==> src/rtl/fetch_unit.sv <==
// Instruction fetch unit: issues single-outstanding reads to instruction
// memory and queues returned words in a small prefetch buffer.
// Ports:
//   clk, rst (sync, active-low)
//   mem_req/mem_addr/mem_ack/mem_rdata : instruction memory read port
//   inst_valid/inst/inst_pc/inst_ready : head of prefetch buffer to CPU
//   redirect/redirect_pc               : branch/jump strobe and target
module fetch_unit #(
    parameter int ADDR_W = 12,
    parameter int INST_W = 19,
    parameter int DEPTH  = 4,
    parameter logic [ADDR_W-1:0] RESET_PC = '0
) (
    input  logic              clk,
    input  logic              rst,
    output logic              mem_req,
    output logic [ADDR_W-1:0] mem_addr,
    input  logic              mem_ack,
    input  logic [INST_W-1:0] mem_rdata,
    output logic              inst_valid,
    output logic [INST_W-1:0] inst,
    output logic [ADDR_W-1:0] inst_pc,
    input  logic              inst_ready,
    input  logic              redirect,
    input  logic [ADDR_W-1:0] redirect_pc
);

    localparam int PW = $clog2(DEPTH);
    localparam int CW = PW + 1;

    typedef enum logic [1:0] {IDLE, FETCH, DRAIN} state_t;

    state_t            state;
    logic [ADDR_W-1:0] fetch_pc;
    logic [ADDR_W-1:0] pend_addr;
    logic [PW-1:0]     wptr;
    logic [PW-1:0]     rptr;
    logic [CW-1:0]     count;

    logic [INST_W-1:0] data_q [DEPTH];
    logic [ADDR_W-1:0] pc_q   [DEPTH];

    logic req_int;
    logic valid_int;
    logic push;
    logic pop;

    // Request is a function of registered state; rst gates it so the
    // outputs are quiet during the reset cycle itself.
    assign req_int   = (state == DRAIN) ||
                       ((state == FETCH) && (count < CW'(DEPTH)));
    assign valid_int = (count != '0) && (state != IDLE);

    assign mem_req    = rst && req_int;
    assign mem_addr   = (state == DRAIN) ? pend_addr : fetch_pc;
    assign inst_valid = rst && valid_int;
    assign inst       = data_q[rptr];
    assign inst_pc    = pc_q[rptr];

    // Redirect wins over both buffer operations.
    assign push = rst && (state == FETCH) && req_int && mem_ack && !redirect;
    assign pop  = inst_valid && inst_ready && !redirect;

    always_ff @(posedge clk) begin
        if (!rst) begin
            state     <= IDLE;
            fetch_pc  <= RESET_PC;
            pend_addr <= '0;
            wptr      <= '0;
            rptr      <= '0;
            count     <= '0;
        end else begin
            unique case (state)
                IDLE: state <= FETCH;
                FETCH: begin
                    // Redirect with an unacked request: hold the old
                    // address until memory answers, then discard it.
                    if (redirect && req_int && !mem_ack) begin
                        state     <= DRAIN;
                        pend_addr <= fetch_pc;
                    end
                end
                DRAIN: begin
                    if (mem_ack) state <= FETCH;
                end
                default: state <= IDLE;
            endcase

            if (redirect) begin
                fetch_pc <= redirect_pc;
                wptr     <= '0;
                rptr     <= '0;
                count    <= '0;
            end else begin
                if (push) begin
                    fetch_pc <= fetch_pc + 1'b1;
                    wptr     <= wptr + 1'b1;
                end
                if (pop) rptr <= rptr + 1'b1;
                if (push && !pop)      count <= count + 1'b1;
                else if (!push && pop) count <= count - 1'b1;
            end
        end
    end

    always_ff @(posedge clk) begin
        if (push) begin
            data_q[wptr] <= mem_rdata;
            pc_q[wptr]   <= mem_addr;
        end
    end

endmodule

==> config.mk <==
export PLATFORM = ihp-sg13g2
export DESIGN_NAME = fetch_unit
export DESIGN_NICKNAME = d
export VERILOG_FILES = /design/src/rtl/fetch_unit.sv
export SDC_FILE = /design/constraint.sdc
export NUM_CORES = 1
export LEC_CHECK = 0
export CORE_MARGIN = 24
export CORE_UTILIZATION = 40
export DETAILED_ROUTE_END_ITERATION = 8
export DONT_BUFFER_PORTS = 1
export PLACE_DENSITY = 0.59
export SYNTH_ARGS = -nofsm -noshare
export SYNTH_HDL_FRONTEND = slang
export SYNTH_SLANG_ARGS = --single-unit
==> constraint.sdc <==
create_clock -name clk -period 1.32 [get_ports clk]
set_input_delay 0.132 -clock clk [delete_from_list [all_inputs] [get_ports clk]]
set_output_delay 0.132 -clock clk [all_outputs]
set_load 0.01 [all_outputs]
==> results of run 1 <==
-- worst max-delay path: stages (launching register included) --
cell,delay [ps]
dfrbpq_2,250
buf_4,180
mux4_1,310
-- final timing paths --
kind | slack, ps | startpoint | depth (start not counted) | endpoint
worst min register to register | 310 | data_q[2][14] | 1 | data_q[2][14]
worst max register to register | 80 | count[2] | 7 | pc_q[1][2]
worst min-delay path | 20 | rst | 3 | fetch_pc[11]
worst max-delay path | 70 | flop | 2 | inst_pc[0]
-- cells in the final DEF, fill, tap and decap left out, types with 4 or more instances in the layout --
cell,netlist,layout
nand4_1,8,8
mux2_2,0,10
and2_1,17,17
dfrbpq_1,159,155
or4_1,4,4
mux2_1,149,139
buf_4,8,14
buf_1,21,35
nand3b_1,4,4
a21oi_1,9,9
or2_1,4,4
tiehi,1,159
dfrbpq_2,0,4
buf_8,7,41
inv_1,12,11
dlygate4sd3_1,0,34
o21ai_1,16,16
and4_1,9,9
xnor2_1,5,5
nor2_1,14,14
nand2_1,5,4
nor3_1,7,7
buf_16,1,16
buf_2,6,19
nand3_1,12,12
mux4_1,31,31
nand2b_1,4,4
-- flip-flops by register name, indices dropped and copies added (netlist names), named ones only --
register   cells
state          2
data_q        76
pend_addr     12
count          3
fetch_pc      12
pc_q          48
rptr           2
wptr           2
-- logic make-up (layout without fill, tap and decap cells) --
kind of cell	count (synthesis)	count (layout)	synth area share
AOI/OAI and AO/OA	31	31	0.0223
xor gates and xnor gates	5	5	0.00532
buffers and inverters	55	172	0.0439
DFF	159	159	0.571
muxes	180	180	0.285
other	1	159	0.000532
and+or+nand+nor	97	97	0.0728
-- final cells by class --
class | instances | area share
flip-flops and latches | 159 | 0.454
multi-input cells | 313 | 0.307
clock buffers | 49 | 0.0875
repair buffers | 110 | 0.0799
tie cells | 159 | 0.0672
inverters | 12 | 0.00401
clock inverters | 1 | 0.000317
-- stage by stage --
step | instances | setup TNS [ps] | instance area (um2) | setup WS, ps
2_1_floorplan | 686 | 0 | 14800 | 198
3_3_place_gp | 699 | 0 | 14800 | 51.8
3_5_place_dp | 699 | 0 | 14800 | 24.2
4_1_cts | 793 | 0 | 17000 | 1.31
5_1_grt | 803 | -14.9 | 17200 | -7.56
6_report | 803 | 0 | 17200 | 73.0
-- report_power, final --
| part | switching, uW | internal, uW | total [uW] |
|---|---|---|---|
| Sequential | 112 | 6890 | 7000 |
| Clock | 1600 | 3590 | 5200 |
| Combinational | 363 | 432 | 795 |
| Total | 2080 | 10900 | 13000 |
-- layer usage --
layer   part of all wire  routed length (um)  GRT usage  vias to the layer above
Metal3              0.44               10900      0.101                       34
Metal1                 -                   -          -                     2481
Metal2              0.55               13500      0.149                     2128
Metal5                 0                   0          0                        -
Metal4            0.0084                 207          0                        0
-- repair_timing --
action                                  in CTS  in global routing
gates resized for setup                     23                 12
setup buffers                               10                  3
hold endpoints to repair                   104                  0
pin swaps                                    0                  1
endpoints found under the setup margin      40                 94
hold buffers                                34                  0
==> flow_metrics.env, run 1 <==
export IMPL_status="complete, but fails checks"
export IMPL_failed_checks="max-fanout violations"
export IMPL_clkTransAtPathRegs_ps=30
export IMPL_antenna_found_initial=0
export IMPL_cts_root_buf="buf_8"
export IMPL_die_y_um=233
export IMPL_peakVddDrop_v=0.00692
export IMPL_cp_arrival_ps=1110
export IMPL_clk_latency_ps=370
export IMPL_yosysTopAreaCell="dfrbpq_1"
export IMPL_num_vias=4643
export IMPL_n_antenna_cell=0
export IMPL_final_core_util=0.514
export IMPL_synth_most_common_cell="dfrbpq_1"
export IMPL_power_leakage_uw=1.14
export IMPL_drtIter0Drc=163
export IMPL_synthFlopType="dfrbpq_1"
export IMPL_synthTopCellsByCount="159 x dfrbpq_1, 149 x mux2_1, 31 x mux4_1"
export IMPL_gr_usage_all_layers=0.0613
export IMPL_crit_fanout=6
export IMPL_netlist_area_um2=13700
export IMPL_wl_per_cell_um=30.6
export IMPL_finalSetupViolations=0
export IMPL_drt_pre_antenna_iters=4
export IMPL_grt_pass1_wl_mm=37.9
export IMPL_finalHoldViolCount=0
export IMPL_cts_buffers=49
export IMPL_hp_class="input pin to flop"
export IMPL_clockBufferDepth=3
export IMPL_gp_congestion=0.515
export IMPL_cts_tree="built"
export IMPL_synth_top_cell_area_share=0.571
export IMPL_coreArea_um2=33400
export IMPL_rsz0062_at_grt="yes"
export IMPL_vias_per_cell=5.78
export IMPL_p_per_area_nw_per_um2=756
export IMPL_max_freq_mhz=802
export IMPL_io_pins=81
export IMPL_io_buffer_count=0
export IMPL_num_fill_cells=1755
export IMPL_synth_area_leaders="dfrbpq_1 57%, mux2_1 20%, mux4_1 8.7%"
export IMPL_h_tree_depth=5
export IMPL_grt_pass1_vias=5263
export IMPL_drive_gt1_frac=0.139
export IMPL_start_kind="flop"
export IMPL_route_detailed_drc=0
export IMPL_drv_fanout=1
export IMPL_regArea_um2=7800
export IMPL_tap_cells=0
export IMPL_ys_warn_count=1
export IMPL_end_kind="output pin"
export IMPL_wirelength_mm=24.6
export IMPL_max_cap_violations=0
export IMPL_slew_headroom=0.912
export IMPL_worst_clock_skew_ps=9.13
export IMPL_nNetsFinal=840
export IMPL_syn2layout_area_growth_pct=25.9
export IMPL_period_share=0.945
export IMPL_crit_type="flop to output pin"
export IMPL_tightest_slew_ps=221
export IMPL_grt_start_max_net_pins=28
export IMPL_start_util=0.408
export IMPL_whs_ps=20.7
export IMPL_dp_final_hpwl_mm=17.7
export IMPL_avgSynthCellArea_um2=25.9
export IMPL_rows=48
export IMPL_finalCriticalPeriod_ps=1250
export IMPL_multiInputGateArea_um2=5280
export IMPL_synth_seq_cells=159
export IMPL_ant_nets=0
export IMPL_cts_sinks=159
export IMPL_power_total_uw=13000
export IMPL_required_ps=1190
export IMPL_ys_types=33
export IMPL_grt_overflow=0
export IMPL_syn_inst=528
export IMPL_die_w_um=233
export IMPL_yosysSeqAreaShare=0.571
export IMPL_fp_dieArea_um2=54200
export IMPL_drv_slew=0
No activity file was read; power rests on OpenSTA's default activity.
==> run 2, diff against run 1 <==
CTS_BUF_LIST = sg13g2_buf_16   (was not set)
==> run 2 against run 1 <==
Compared with the run above:
- the flow still finishes with violations (max-fanout violations)
- critical path depth is the same
- critical endpoint unchanged
- fmax down 1.1%
- sequential power is essentially flat
- critical path type unchanged
==> flow_metrics.env, run 2 (synthesis results as in run 1) <==
export IMPL_r2r_start="count[2]"
export IMPL_rows=48
export IMPL_final_core_util=0.530
export IMPL_p_per_area_nw_per_um2=851
export IMPL_ff2ff_path_depth=7
export IMPL_largest_reg_flops=76
export IMPL_placed_cell_area_um2=14800
export IMPL_p_sw_uw=2390
export IMPL_pwr_share_seq=0.465
export IMPL_grt_pass1_vias=5224
export IMPL_cp_buffers_inverters=1
export IMPL_tightest_slew_ps=223
export IMPL_whs_path_depth=2
export IMPL_coreArea_um2=33400
export IMPL_ant_nets=0
export IMPL_finalSetupViolations=0
export IMPL_combPwrFrac=0.052
export IMPL_finalCriticalPeriod_ps=1260
export IMPL_cp_depth=2
export IMPL_max_freq_mhz=793
export IMPL_slowest_stage="mux4_1"
export IMPL_cp_arrival_ps=1130
export IMPL_h_tree_depth=5
export IMPL_clkTransAtPathRegs_ps=20
export IMPL_antenna_found_initial=0
export IMPL_final_cell_mix="159 x tiehi, 158 x dfrbpq_1, 140 x mux2_1"
export IMPL_dp_final_hpwl_mm=17.7
export IMPL_nNetsFinal=832
export IMPL_required_ps=1190
export IMPL_critPathTopFamily="multiplexers"
export IMPL_gp_congestion=0.515
export IMPL_vias_per_cell=5.82
export IMPL_io_pins=81
export IMPL_p_int_uw=12700
export IMPL_max_cap_violations=0
export IMPL_cts_root_buf="buf_16"
export IMPL_crit_fanout=6
export IMPL_period_share=0.955
export IMPL_reg_top3="data_q x76, pc_q x48"
export IMPL_grt_overflow=0
export IMPL_start_util=0.408
export IMPL_pre_cts_slack_ps=24.2
export IMPL_power_leakage_uw=1.13
export IMPL_finalHoldViolCount=0
export IMPL_failed_checks="max-fanout violations"
export IMPL_rsz0062_at_grt="yes"
export IMPL_cts_buffers=49
export IMPL_drt_pre_antenna_iters=4
export IMPL_end_kind="output pin"
export IMPL_num_fill_cells=1700
export IMPL_die_y_um=233
export IMPL_wl_per_cell_um=30.9
export IMPL_tap_cells=0
export IMPL_path_cells="buf_2 -> mux4_1"
export IMPL_drv_fanout=1
export IMPL_layout_commonest_cell="tiehi"
export IMPL_wirelength_mm=24.6
export IMPL_grt_pass1_wl_mm=37.8
export IMPL_crit_type="flop to output pin"
export IMPL_timing_final_ws_setup_ps=59.2
export IMPL_hp_class="input pin to flop"
export IMPL_clockBufferDepth=3
export IMPL_n_antenna_cell=0
export IMPL_clkPwrFrac=0.484
export IMPL_drv_slew=0
export IMPL_start_kind="flop"
export IMPL_min_from="redirect"
export IMPL_grt_start_max_net_pins=24
export IMPL_drtIter0Drc=154
export IMPL_worst_clock_skew_ps=10.7
export IMPL_top_register="data_q"
export IMPL_route_detailed_drc=0
export IMPL_syn2layout_area_growth_pct=29.8
export IMPL_io_buffer_count=0
export IMPL_drive_gt1_frac=0.130
export IMPL_switching_share=0.159
export IMPL_num_vias=4628
export IMPL_gr_usage_all_layers=0.0613
export IMPL_fp_dieArea_um2=54200
export IMPL_final_area_um2=17700
export IMPL_die_w_um=233
export IMPL_peakVddDrop_v=0.00812
export IMPL_status="complete, but fails checks"
export IMPL_clk_latency_ps=290
export IMPL_cts_tree="built"
export IMPL_cts_sinks=159
export IMPL_critPathMaxStageDelay_ps=340
export IMPL_slew_headroom=0.911
[run 2: cell types whose count changed in the layout (fill, tap and decap cells not counted), moves of 3 or more]
| cell | before | now |
|---|---|---|
| dfrbpq_2 | 4 | 1 |
| buf_2 | 19 | 22 |
| dfrbpq_1 | 155 | 158 |
| buf_16 | 16 | 49 |
| buf_8 | 41 | 3 |
| dlygate4sd3_1 | 34 | 31 |
[run 2: final cells by class]
type	instances	area (um2)	area share
inverter	12	65.3	0.00369
tie	159	1150	0.0651
clock inverter	1	5.44	0.000307
clock buffer	49	2220	0.125
timing repair buffer	102	1200	0.0680
sequential	159	7790	0.440
multi-input combinational	313	5280	0.298
[run 2: power by group through the flow]
stage | sequential (uW) | combinational (uW) | clock [uW]
finish | 7010 | 777 | 7290
global route | 7030 | 861 | 7580
CTS | 7010 | 780 | 7360
detailed placement | 7050 | 693 | 0
global placement | 7040 | 677 | 0
floorplan | 7000 | 565 | 0
[run 2: per-layer routing]
metal / vias to the layer above / GRT usage / routed length [um]
Metal1: 2468 / - / -
Metal2: 2128 / 0.148 / 13400
Metal3: 32 / 0.101 / 11000
Metal4: 0 / 0 / 168
Metal5: - / 0 / 0
[run 2: final timing paths]
| path | to | slack, ps |
|---|---|---|
| max | inst_pc[0] | 60 |
| max reg2reg | pc_q[1][2] | 110 |
| min | fetch_pc[4] | 10 |
| min reg2reg | data_q[2][14] | 310 |
[run 2: per-stage QoR]
stage	hold WS, ps	instances	total power [uW]	TNS, ps
finish	14.5	795	15100	0
global route	20.0	795	15500	-257
CTS	3.16	781	15100	-6.17
detailed placement	234	699	7740	0
global placement	236	699	7720	0
floorplan	261	686	7570	0
[run 2: worst reg2reg max path: cells and delay by family (launching register included)]
family	cells	stage delay (ps)
buffers and inverters	3	370
muxes	1	190
DFF	1	190
and+or+nand+nor	3	340
[run 2: timing repair]
action | in CTS | in global routing
pin swaps | 0 | 1
gates resized for setup | 9 | 8
gates cloned | 0 | 0
setup buffers | 3 | 8
hold buffers | 29 | 2
hold endpoints to repair | 101 | 2
setup endpoints to repair | 11 | 87
==> run 3, diff against run 2 <==
CORE_UTILIZATION = 44   (was 40)
PLACE_DENSITY = 0.64   (was 0.59)
==> run 3 against run 2 <==
Compared with the run above:
- the run still ends with max-fanout violations unresolved
- first-iteration DRC count is 16% higher
- flip-flop and latch count stayed put
- sequential share of layout area is 0.081 points higher
- die area is 7.3% lower
- design area is 0.18% lower
- cell count is 1.0% lower
- utilization is 6.2 points higher
- non-clock buffer count is 8 lower
- clock power hardly changed
- worst hold slack worse by 8.9 ps
- largest power group unchanged
==> flow_metrics.env, run 3 (synthesis results as in run 1) <==
export IMPL_num_fill_cells=1399
export IMPL_ant_nets=0
export IMPL_finalCriticalPeriod_ps=1250
export IMPL_gp_congestion=0.519
export IMPL_crit_reg2reg_capture="data_q[0][4]"
export IMPL_route_detailed_drc=0
export IMPL_r2r_slack_ps=70
export IMPL_status="complete, but fails checks"
export IMPL_tns_ps=0
export IMPL_h_tree_depth=5
export IMPL_p_per_area_nw_per_um2=850
export IMPL_drv_fanout=1
export IMPL_period_share=0.946
export IMPL_wl_per_cell_um=30.1
export IMPL_cts_sinks=159
export IMPL_max_cap_violations=0
export IMPL_drive_gt1_frac=0.125
export IMPL_cts_tree="built"
export IMPL_n_antenna_cell=0
export IMPL_ff2ff_path_depth=7
export IMPL_cp_arrival_ps=1420
export IMPL_crit_type="flop to flop"
export IMPL_drtIter0Drc=179
export IMPL_tightest_slew_ps=230
export IMPL_finalHoldViolCount=0
export IMPL_hp_class="input pin to flop"
export IMPL_nNetsFinal=824
export IMPL_placed_cell_area_um2=14800
export IMPL_r2r_start="state[1]"
export IMPL_pwr_share_seq=0.466
export IMPL_regArea_um2=7790
export IMPL_num_vias=4652
export IMPL_clockBufferDepth=3
export IMPL_io_buffer_count=0
export IMPL_start_util=0.457
export IMPL_grt_overflow=0
export IMPL_fp_dieArea_um2=50200
export IMPL_largest_reg_flops=76
export IMPL_wirelength_mm=23.7
export IMPL_min_from="redirect"
export IMPL_power_leakage_uw=0.917
export IMPL_min_to="fetch_pc[4]"
export IMPL_coreArea_um2=29900
export IMPL_whs_path_depth=2
export IMPL_clk_latency_ps=290
export IMPL_antenna_found_initial=0
export IMPL_worst_clock_skew_ps=10.4
export IMPL_final_area_um2=17700
export IMPL_crit_fanout=6
export IMPL_grt_pass1_vias=5187
export IMPL_grt_pass1_wl_mm=36.7
export IMPL_p_sw_uw=2360
export IMPL_clkTransAtPathRegs_ps=20
export IMPL_failed_checks="max-fanout violations"
export IMPL_multiInputGateArea_um2=5270
export IMPL_reg_top3="data_q x76, pc_q x48"
export IMPL_finalSetupViolations=0
export IMPL_die_w_um=224
export IMPL_max_freq_mhz=801
export IMPL_grt_start_max_net_pins=25
export IMPL_p_int_uw=12700
export IMPL_whs_ps=5.55
export IMPL_dp_final_hpwl_mm=17.2
export IMPL_syn2layout_area_growth_pct=29.6
export IMPL_layout_commonest_cell="tiehi"
export IMPL_slew_headroom=0.908
export IMPL_drv_slew=0
export IMPL_drt_pre_antenna_iters=4
export IMPL_vias_per_cell=5.91
export IMPL_tap_cells=0
export IMPL_start_kind="flop"
export IMPL_top_register="data_q"
export IMPL_required_ps=1490
export IMPL_rsz0062_at_grt="yes"
export IMPL_peakVddDrop_v=0.0181
export IMPL_cts_root_buf="buf_16"
export IMPL_gr_usage_all_layers=0.0631
export IMPL_combPwrFrac=0.051
export IMPL_die_y_um=224
export IMPL_end_kind="flop"
export IMPL_final_cell_mix="159 x tiehi, 158 x dfrbpq_1, 144 x mux2_1"
export IMPL_switching_share=0.157
export IMPL_cts_buffers=49
export IMPL_io_pins=81
export IMPL_rows=45
export IMPL_clkPwrFrac=0.483
==> run 3: cell types whose count changed in the layout (fill, tap and decap cells not counted), sizes merged <==
cell / change
dlygate4sd3: -2
buf: -6
==> run 3: area by class of cell <==
type                            count  share of cell area
Sequential cell                   159               0.440
Multi-Input combinational cell    313               0.298
Inverter                           12             0.00369
Clock inverter                      1            0.000308
Clock buffer                       49               0.126
Timing Repair Buffer               94              0.0669
Tie cell                          159              0.0652
==> run 3: repair_timing <==
action,in CTS,in global routing
endpoints found under the hold margin,101,0
hold buffers,29,0
resized for setup,7,19
pin swaps,0,1
setup endpoints to repair,11,85
setup buffers,0,2
gates cloned,0,0
==> run 3: how the worst max path moves through the flow <==
stage          depth (start not counted)            end     start  slack, ps
2_1_floorplan                          7     pc_q[0][2]  redirect        200
3_3_place_gp                           6  data_q[0][10]  state[1]         50
3_5_place_dp                           6     pc_q[0][8]  state[1]         -3
4_1_cts                                6    mem_addr[6]  state[0]         -7
5_1_grt                                6    mem_addr[8]  state[0]         -5
6_report                               7   data_q[0][4]  state[1]         70
==> run 3: through the flow <==
stage	worst slack (ps)	util	power [uW]	cells
after floorplan	198	-	7570	686
after global placement	54.8	0.497	7720	702
after detailed placement	-2.69	0.497	7730	702
after CTS	-7.28	0.588	15100	781
after global routing	-5.14	0.592	15400	787
final	70.8	0.592	15000	787
==> run 3: per-layer routing <==
layer	track usage	vias to the layer above	share of wire	routed length (um)
Metal2	0.154	2153	0.53	12700
Metal1	-	2452	-	-
Metal5	0	-	0.00025	6
Metal3	0.104	45	0.45	10700
Metal4	0	2	0.012	278
==> run 3: critical path, stage by stage, from the launching register on <==
cell and delay [ps]:
dfrbpq_1 200, nor2_1 120, nand4_1 130, buf_4 110, nor3_2 90, buf_1 140
buf_2 160, mux2_1 180
==> run 3: power groups by stage <==
stage	Clock [uW]	Sequential [uW]	Combinational, uW
5_1_grt	7560	7030	838
3_5_place_dp	0	7050	682
3_3_place_gp	0	7050	671
2_1_floorplan	0	7000	565
6_report	7270	7010	764
4_1_cts	7330	7010	767
